## src/rtl/sigmul_sched.sv

```systemverilog
// sigmul_sched: one shift-and-add significand multiplier shared by two
// requesters under round-robin arbitration. Each product takes NSIG+1
// multiply steps and is returned on a single result channel tagged with
// the id of the requester that issued it.
module sigmul_sched #(
  parameter int unsigned NSIG = 10
) (
  input  logic                 clk,
  input  logic                 rst_n,
  input  logic                 req0_valid,
  output logic                 req0_ready,
  input  logic [NSIG:0]        req0_a,
  input  logic [NSIG:0]        req0_b,
  input  logic                 req1_valid,
  output logic                 req1_ready,
  input  logic [NSIG:0]        req1_a,
  input  logic [NSIG:0]        req1_b,
  output logic                 res_valid,
  input  logic                 res_ready,
  output logic [2*NSIG+1:0]    res_p,
  output logic                 res_id,
  output logic                 busy
);

  localparam int unsigned SW = NSIG + 1;
  localparam int unsigned PW = 2 * NSIG + 2;
  localparam int unsigned CW = $clog2(NSIG + 2);

  typedef enum logic [1:0] {IDLE, MUL, DONE} state_t;

  state_t          state, state_nx;
  logic [SW-1:0]   mcand, mplier;
  logic [PW-1:0]   acc;
  logic [CW-1:0]   cnt;
  logic            id, last;
  logic            grant0, grant1;
  logic            take0, take1;
  logic            step_last;

  // Round-robin grant: a lone valid wins; on contention the port other than last wins.
  always_comb begin
    grant0 = req0_valid & (~req1_valid | last);
    grant1 = req1_valid & (~req0_valid | ~last);
  end

  // Readies are gated by rst_n so nothing looks accepted while reset is held.
  assign req0_ready = rst_n & (state == IDLE) & grant0;
  assign req1_ready = rst_n & (state == IDLE) & grant1;
  assign take0      = req0_ready;
  assign take1      = req1_ready;
  assign step_last  = (cnt == CW'(NSIG));

  // State register.
  always_ff @(posedge clk or negedge rst_n) begin
    if (!rst_n) state <= IDLE;
    else        state <= state_nx;
  end

  // Next-state decode.
  always_comb begin
    state_nx = state;
    case (state)
      IDLE:    if (take0 | take1) state_nx = MUL;
      MUL:     if (step_last)     state_nx = DONE;
      DONE:    if (res_ready)     state_nx = IDLE;
      default:                    state_nx = IDLE;
    endcase
  end

  // Operand capture on accept, then one shift-and-add step per edge in MUL.
  always_ff @(posedge clk or negedge rst_n) begin
    if (!rst_n) begin
      mcand  <= '0;
      mplier <= '0;
      acc    <= '0;
      cnt    <= '0;
      id     <= 1'b0;
      last   <= 1'b1;
    end else begin
      case (state)
        IDLE: begin
          if (take0 | take1) begin
            mcand  <= take1 ? req1_a : req0_a;
            mplier <= take1 ? req1_b : req0_b;
            acc    <= '0;
            cnt    <= '0;
            id     <= take1;
            last   <= take1;
          end
        end
        MUL: begin
          if (mplier[0]) acc <= acc + (PW'(mcand) << cnt);
          mplier <= mplier >> 1;
          cnt    <= cnt + 1'b1;
        end
        default: ;
      endcase
    end
  end

  // Outputs come straight from registers; acc is frozen once in DONE.
  assign res_valid = (state == DONE);
  assign res_p     = acc;
  assign res_id    = id;
  assign busy      = (state != IDLE);

endmodule

```

## config.mk

```make
export PLATFORM = ihp-sg13g2
export DESIGN_NAME = sigmul_sched
export DESIGN_NICKNAME = d
export VERILOG_FILES = /design/src/rtl/sigmul_sched.sv
export SDC_FILE = /design/constraint.sdc
export NUM_CORES = 1
export LEC_CHECK = 0
export ABC_AREA = 1
export CAP_MARGIN = 25
export CELL_PAD_IN_SITES_DETAIL_PLACEMENT = 0
export CELL_PAD_IN_SITES_GLOBAL_PLACEMENT = 2
export CORE_ASPECT_RATIO = 0.75
export CORE_MARGIN = 30
export CORE_UTILIZATION = 38
export CTS_CLUSTER_DIAMETER = 80
export DETAILED_ROUTE_END_ITERATION = 12
export DONT_BUFFER_PORTS = 1
export HOLD_SLACK_MARGIN = 0.06
export PLACE_DENSITY_LB_ADDON = 0.1
export SLEW_MARGIN = 40
export SYNTH_ARGS = -nofsm -noshare
export SYNTH_HDL_FRONTEND = slang
export SYNTH_SLANG_ARGS = --single-unit
```

## constraint.sdc

```tcl
create_clock -name clk -period 2.56 [get_ports clk]
set_clock_uncertainty 0.15 [all_clocks]
set_input_delay 0.128 -clock clk [delete_from_list [all_inputs] [get_ports clk]]
set_output_delay 0.128 -clock clk [all_outputs]
set_load 0.005 [all_outputs]
```

==> flow_metrics.tcl, run 1 <==
set metrics [dict create \
    status "finished clean" \
    finalHoldViolations 0 \
    syn_area_um2 6880 \
    cp.required_ns 2.47 \
    synth.net_count 604 \
    clk_transition_reported_paths_ns 0.03 \
    fin_crit_ns 2.53 \
    hold_path.startpoint "req1_b[3]" \
    dp_cells 585 \
    synth_top_area_cell "dfrbpq_1" \
    drtIter0Drc 141 \
    path_class "reg2reg" \
    syn_inst 555 \
    cts_num_sinks 52 \
    yosysTopAreaCellShare_pct 37.0 \
    grt_setup_unrepaired "true" \
    synth_flop_cell "dfrbpq_1" \
    use_metal2_pct 12.8 \
    grt.overflow.total 0 \
    yosysMostFrequentCell "nand2_1" \
    final_cells 675 \
    grt_antenna_before_repair 0 \
    synth_area_leaders "dfrbpq_1 37%, nand2_1 12%, o21ai_1 11%, a21oi_1 5.5%, nor2_1 4.5%" \
    grt_max_degree 53 \
    cp-start-kind "flip-flop" \
    vias 3858 \
    tap_cells 0 \
    grt_pass1_vias 3946 \
    clock-root-buffer "buf_8" \
    clock_latency_ns 0.18 \
    drv_slew 0 \
    cts_made_buffers 9 \
    portBuffers 0 \
    drv_cap 0 \
    firstDrtPassIters 4 \
    syn_to_final_growth_pct 19.4 \
    max_slew_margin_pct 87.0 \
    wire_per_inst_um 24.6 \
    cts_buffer_depth 2 \
    endpoint_kind "flip-flop" \
    fin_ws_ns 0.0315 \
    dpl.hpwl_um 12400 \
    synth_common_cells "113 x nand2_1, 85 x o21ai_1, 52 x dfrbpq_1, 50 x inv_1, 43 x nor2_1" \
    register_area_um2 2550 \
    r2r-start "cnt[0]" \
    tns_ns 0 \
    yosys.cell_types.count 34 \
    yosysWarnings 1 \
    critPathArrivalTime_ns 2.44 \
    synth-seq-cells 52 \
    final_util_pct 46.7 \
    avgViaCountPerCell 5.72 \
    seq_area_frac_synth_pct 37.0 \
    fp.dieW_um 215 \
    gr-usage-all-layers_pct 5.85 \
    drc_errors 0 \
    syn_avg_cell_area_um2 12.4 \
    crit_path_start "cnt[0]" \
    place_congestion 0.509 \
    grt_pass1_wl_um 25400 \
    tightest_slew_ns 0.325 \
    hp-class "in2reg" \
    grt_use_metal3_pct 10.8 \
    multiInputGateArea_um2 3810 \
    cpPeakStageDelay_ns 0.20 \
    path_common_cell "nand2_2" \
    cpMaxStageDelayCell "dfrbpq_2" \
    setup_viol 0 \
    die_area_um2 38000 \
    rows 30 \
    die_h_um 177 \
    wl_um 16600 \
    period_share_pct 98.8 \
    route.antenna.remaining_nets 0 \
    worst-path-max-fanout 7 \
    core_um2 17600 \
    initial_core_util_pct 39.1 \
    fmax_mhz 395 \
    cts_tree "done" \
    num_io_pins 76 \
    busiest_layer "Metal2" \
    drv_fanout 0 \
    fillers 1153 \
    final_net_count 720 \
    grt_util_metal4_pct 0 \
    h-tree-depth 3 \
    drive_gt1_share_pct 9.96 \
    dp_slack_ns -0.0813 \
]
[sequential cells by signal, indices dropped and copies added (netlist names)]
signal and cells:
mcand 11, state 2, cnt 4, res_p 22, mplier 11, res_id 1
last 1
[worst max-delay path: cells and delay by family, from the launching register on]
kind,cells,cell delay (ns)
buffers and inverters,2,0.12
and+or+nand+nor,25,1.69
AOI/OAI and AO/OA,2,0.25
DFF,1,0.20
[metrics by stage]
stage	hold WS [ns]	instance area, um2
2_1_floorplan	0.0750	6880
3_3_place_gp	0.117	7040
3_5_place_dp	0.120	7040
4_1_cts	0.0614	7930
5_1_grt	0.0766	8200
6_report	0.0725	8210
[cell type report]
cell class | instances | area share [%]
diodes | 2 | 0.133
flip-flops and latches | 52 | 31.0
repair buffers | 130 | 15.7
clock inverters | 4 | 0.265
clock buffers | 9 | 2.58
inverters | 54 | 3.95
multi-input cells | 424 | 46.3
[what timing repair did]
action | CTS | global route
pin swaps | 3 | 10
hold buffers | 33 | 0
setup endpoints to repair | 4 | 7
setup buffers | 15 | 18
gates resized for setup | 3 | 17
endpoints found under the hold margin | 72 | 0
[path summary, 6_finish.rpt]
kind	endpoint	slack, ns	cells after the start
setup / recovery	res_p[18]	0.03	29
hold / removal	mplier[3]	0.07	4
setup reg to reg	res_p[18]	0.03	29
hold reg to reg	mplier[4]	0.15	2
max in group asynchronous	mcand[3]	0.92	5
min in group asynchronous	res_p[19]	0.42	2
[per-layer routing]
metal	up-vias	share of wire (%)	wire, um
Metal1	2087	-	-
Metal2	1732	49	8140
Metal3	39	50	8270
Metal4	0	1.4	228
Metal5	-	0	0
[cells by family after synthesis]
logic type	count (synthesis)	synth area share, %
mux	1	0.264
simple gates	270	32.7
compound gates	146	20.1
flops	52	37.0
buf+inv	79	8.36
xor+xnor	7	1.48
[cell usage in the layout, fill, tap and decap left out, drive strengths merged]
cell	n
nand2	136
buf	106
o21ai	85
inv	58
dfrbpq	52
nor2	45
a21oi	44
dlygate4sd3	33
nand3	29
nand2b	27
nor2b	16
a21o	10
a22oi	7
nand3b	5
or2	4
xnor2	4
nor3	3
xor2	3
antennanp	2
nand4	2
and3	1
mux2	1
nor4	1
and2	1
Power of run 1 is not shown: default switching activity piles up to over one toggle a cycle in this logic, so the estimate is an artifact.
==> run 2: changes to the inputs <==
==> constraint.sdc (replaced) <==
create_clock -name clk -period 2.56 [get_ports clk]
set_clock_uncertainty 0.15 [all_clocks]
set_input_delay 0.384 -clock clk [delete_from_list [all_inputs] [get_ports clk]]
set_output_delay 0.384 -clock clk [all_outputs]
set_load 0.005 [all_outputs]
==> run 2 against run 1 <==
Net effect:
- utilization is 4.1 points lower
- via count is 7.0% lower
- global-route usage is 0.31 points lower
- sequential share of layout area is 3.0 points higher
- flip-flop and latch count stayed put
- final area is 8.8% lower
- final cell count is 8.9% lower
- critical path depth is 2 lower
==> flow_metrics.tcl, run 2 (same netlist as run 1, synthesis figures left out) <==
set metrics [dict create \
    status "finished clean" \
    cp-start-kind "flip-flop" \
    dpl.hpwl_um 12400 \
    drv_slew 0 \
    drv_cap 0 \
    initial_core_util_pct 39.1 \
    finalHoldViolations 0 \
    grt_pass1_vias 3704 \
    fin_crit_ns 2.52 \
    cts_num_sinks 52 \
    syn_to_final_growth_pct 8.92 \
    hold_buffers 0 \
    cts_made_buffers 9 \
    core_um2 17600 \
    dpl_cell_area_um2 7040 \
    drtIter0Drc 126 \
    cts_buffer_depth 2 \
    setup_viol 0 \
    cts_tree "done" \
    fmax_mhz 397 \
    period_share_pct 98.3 \
    final_cell_mix "105 x nand2_1, 85 x o21ai_1, 65 x buf_1" \
    layout.cells.most_common "nand2_1" \
    final_area_um2 7490 \
    tns_ns 0 \
    firstDrtPassIters 4 \
    clock-root-buffer "buf_8" \
    largest_reg_flops 22 \
    hold_ws_ns 0.154 \
    grt_pass1_wl_um 23800 \
    endpoint_kind "flip-flop" \
    tap_cells 0 \
    clock_latency_ns 0.18 \
    vias 3588 \
    die_h_um 177 \
    h-tree-depth 3 \
    path_class "reg2reg" \
    grt_setup_unrepaired "true" \
    worst-path-max-fanout 6 \
    max_slew_margin_pct 88.8 \
    die_area_um2 38000 \
    gr-usage-all-layers_pct 5.55 \
    drive_gt1_share_pct 10.6 \
    critPathArrivalTime_ns 2.43 \
    fp.dieW_um 215 \
    route.antenna.remaining_nets 0 \
    grt_antenna_before_repair 0 \
    drv_fanout 0 \
    place_congestion 0.505 \
    diodes 0 \
    num_io_pins 76 \
    cp.required_ns 2.48 \
    avgViaCountPerCell 5.83 \
    final_net_count 662 \
    portBuffers 0 \
    hp-class "in2async" \
    rows 30 \
    clk_transition_reported_paths_ns 0.03 \
    grt_max_degree 54 \
    final_util_pct 42.6 \
    wire_per_inst_um 25.3 \
    grt.overflow.total 0 \
    drc_errors 0 \
    tightest_slew_ns 0.281 \
    wl_um 15600 \
]
-- run 2: cell count changes in the layout (fill, tap and decap cells not counted), moves of 2 or more --
cell / before / now
a21oi_1: 40 / 38
a21oi_2: 4 / 6
antennanp: 2 / 0
buf_1: 88 / 65
buf_2: 7 / 4
dlygate4sd3_1: 33 / 0
-- run 2: final timing paths --
check                                 end  slack (ns)  cells after the start      start
worst max-delay path            res_p[18]        0.04                     27     cnt[0]
worst min-delay path            res_p[18]        0.15                      0      rst_n
worst min register to register  mplier[1]        0.16                      2  mplier[1]
max in group asynchronous       mplier[4]        2.06                      0      rst_n
min in group clk                mplier[1]        0.16                      2  mplier[1]
worst max register to register  res_p[18]        0.04                     27     cnt[0]
-- run 2: final cells by class --
| cell class | instances | area [um2] |
|---|---|---|
| Fill cell | 1189 | 10100 |
| Multi-Input combinational cell | 424 | 3810 |
| Sequential cell | 52 | 2550 |
| Timing Repair Buffer | 72 | 579 |
| Inverter | 54 | 316 |
| Clock buffer | 9 | 212 |
| Clock inverter | 4 | 21.8 |
-- run 2: through the flow --
| stage | instances | setup slack (ns) |
|---|---|---|
| CTS | 599 | 0.000245 |
| finish | 615 | 0.0428 |
| detailed placement | 585 | -0.0285 |
| global placement | 585 | -0.0625 |
| global route | 615 | -0.204 |
| floorplan | 555 | 0.270 |
-- run 2: worst max-delay path: stages, from the launching register on --
cell and delay, ns:
dfrbpq_2 0.20, buf_8 0.09, o21ai_1 0.16, a21oi_2 0.11, nor2_2 0.08, nand3_1 0.12, nand2_2 0.06, nand3_1 0.12
nand2_2 0.06, nand2_2 0.05, nand2_2 0.04, nand2_2 0.05, nand3_1 0.06, nand3_1 0.11, nand2_2 0.05, nand2b_2 0.05
nand3_1 0.05, nand3b_1 0.13, nand2_2 0.05, nand2_2 0.05, o21ai_1 0.16, nand2_2 0.10, nand2_2 0.05, nand2_2 0.06
nand2_2 0.04, nand2_2 0.04, nand3_1 0.04, nand2_1 0.05
-- run 2: repair_timing --
item                       4_1_cts  5_1_grt
setup buffers                    1       16
pin swaps                        1       13
setup endpoints to repair        2        7
resized for setup                1       19
-- run 2: routing by layer --
metal | routed length, um | global-route usage [%] | share of wire (%) | vias up
Metal5 | 0 | 0 | 0 | -
Metal4 | 179 | 0 | 1.1 | 0
Metal3 | 7880 | 10.4 | 51 | 27
Metal2 | 7520 | 11.9 | 48 | 1595
Metal1 | - | - | - | 1966
Power of run 2 is left out for the same reason.
==> run 3: changes to the inputs <==
--- a/config.mk
+++ b/config.mk
@@ -10,12 +10,11 @@
 export CELL_PAD_IN_SITES_DETAIL_PLACEMENT = 0
 export CELL_PAD_IN_SITES_GLOBAL_PLACEMENT = 2
 export CORE_ASPECT_RATIO = 0.75
-export CORE_MARGIN = 30
+export CORE_MARGIN = 35
 export CORE_UTILIZATION = 38
 export CTS_CLUSTER_DIAMETER = 80
 export DETAILED_ROUTE_END_ITERATION = 12
 export DONT_BUFFER_PORTS = 1
-export HOLD_SLACK_MARGIN = 0.06
 export PLACE_DENSITY_LB_ADDON = 0.1
 export SLEW_MARGIN = 40
 export SYNTH_ARGS = -nofsm -noshare
==> run 3 against run 2 <==
Net effect:
- first-iteration DRC count down 21%
- clock-buffer cell count unchanged
- routed wire length up 2.6%
- die area up 11%
- final area down 1.2%
- non-clock buffer count down 8
- utilization down 0.52 points
- critical path depth down 1
- setup slack better by 0.036 ns
- final cell count down 1.3%
- flip-flop and latch count unchanged
- largest cell class unchanged
==> flow_metrics.tcl, run 3 (same netlist as run 1, synthesis figures left out) <==
set metrics [dict create \
    r2r_end "res_p[18]" \
    portBuffers 0 \
    wire_per_inst_um 26.3 \
    grt_max_degree 54 \
    fmax_mhz 403 \
    avgViaCountPerCell 5.82 \
    core_um2 17600 \
    clk_transition_reported_paths_ns 0.03 \
    final_cell_mix "105 x nand2_1, 85 x o21ai_1, 60 x buf_1" \
    hold_buffers 0 \
    tap_cells 0 \
    syn_to_final_growth_pct 7.60 \
    die_area_um2 42000 \
    period_share_pct 96.9 \
    fin_crit_ns 2.48 \
    reg2reg_depth 26 \
    tightest_slew_ns 0.317 \
    grt_antenna_before_repair 0 \
    vias 3535 \
    layout.cells.most_common "nand2_1" \
    fp.dieW_um 225 \
    endpoint_kind "flip-flop" \
    clock_latency_ns 0.18 \
    diodes 0 \
    path_class "reg2reg" \
    final_net_count 654 \
    clock-root-buffer "buf_8" \
    fillers 1171 \
    drv_fanout 0 \
    worst-path-max-fanout 6 \
    cts_tree "done" \
    grt_pass1_vias 3687 \
    crit_family "simple AND/OR/NAND/NOR gates" \
    gr-usage-all-layers_pct 5.10 \
    drive_gt1_share_pct 10.2 \
    wl_um 16000 \
    h-tree-depth 3 \
    max_slew_margin_pct 87.4 \
    final_util_pct 42.1 \
    grt.overflow.total 0 \
    dpl.hpwl_um 12900 \
    rows 30 \
    path_buf_inv 1 \
    hp-class "in2async" \
    path_common_cell "nand2_2" \
    r2r-start "cnt[0]" \
    finalHoldViolations 0 \
    drv_slew 0 \
    cts_made_buffers 9 \
    cpPeakStageDelay_ns 0.23 \
    die_h_um 187 \
    place_congestion 0.529 \
    cts_buffer_depth 2 \
    reg2reg_slack_ns 0.08 \
    largest_reg_flops 22 \
    cts_num_sinks 52 \
    num_io_pins 76 \
    status "finished clean" \
    critPathArrivalTime_ns 2.40 \
    cpMaxStageDelayCell "dfrbpq_2" \
    grt_setup_unrepaired "true" \
    cp.required_ns 2.47 \
    setup_viol 0 \
    route.antenna.remaining_nets 0 \
    drc_errors 0 \
    cp-start-kind "flip-flop" \
    initial_core_util_pct 39.1 \
    drtIter0Drc 100 \
    drv_cap 0 \
    firstDrtPassIters 4 \
    grt_pass1_wl_um 24200 \
]
run 3: cell count changes in the layout (fill, tap and decap cells not counted), sizes merged:
cell	change
buf	-8
run 3: worst max path at each step:
stage	from	to	cells past startpoint
floorplan	cnt[0]	res_p[18]	27
detailed placement	cnt[0]	res_p[20]	29
global route	cnt[0]	res_p[18]	26
finish	cnt[0]	res_p[18]	26
global placement	cnt[0]	res_p[20]	29
CTS	cnt[1]	res_p[20]	25
run 3: cell type report:
class | count | area (um2) | area share [%]
Multi-Input combinational cell | 424 | 3810 | 51.5
Timing Repair Buffer | 64 | 492 | 6.64
Clock buffer | 9 | 212 | 2.87
Sequential cell | 52 | 2550 | 34.5
Clock inverter | 4 | 21.8 | 0.294
Inverter | 54 | 316 | 4.27
run 3: per-layer routing:
layer	track usage [%]	vias to the layer above	wire, um
Metal5	0	-	0
Metal4	0	0	121
Metal3	9.32	28	8020
Metal2	11.3	1549	7860
Metal1	-	1958	-
run 3: metrics by stage:
step	setup slack [ns]	cells	hold WS (ns)	TNS [ns]	instance area (um2)
after global routing	-0.182	607	0.147	-0.775	7400
after floorplan	0.270	555	0.129	0	6880
after global placement	0.00146	577	0.145	0	6980
after detailed placement	-0.0282	577	0.145	-0.0747	6980
after CTS	0.0130	590	0.156	0	7220
final	0.0787	607	0.152	0	7400
run 3: timing repair:
item	4_1_cts	5_1_grt
endpoints found under the hold margin	0	0
setup buffers	0	17
pin swaps	0	18
resized for setup	1	16
gates cloned	0	0
setup endpoints to repair	3	14
Power of run 3 is left out for the same reason.
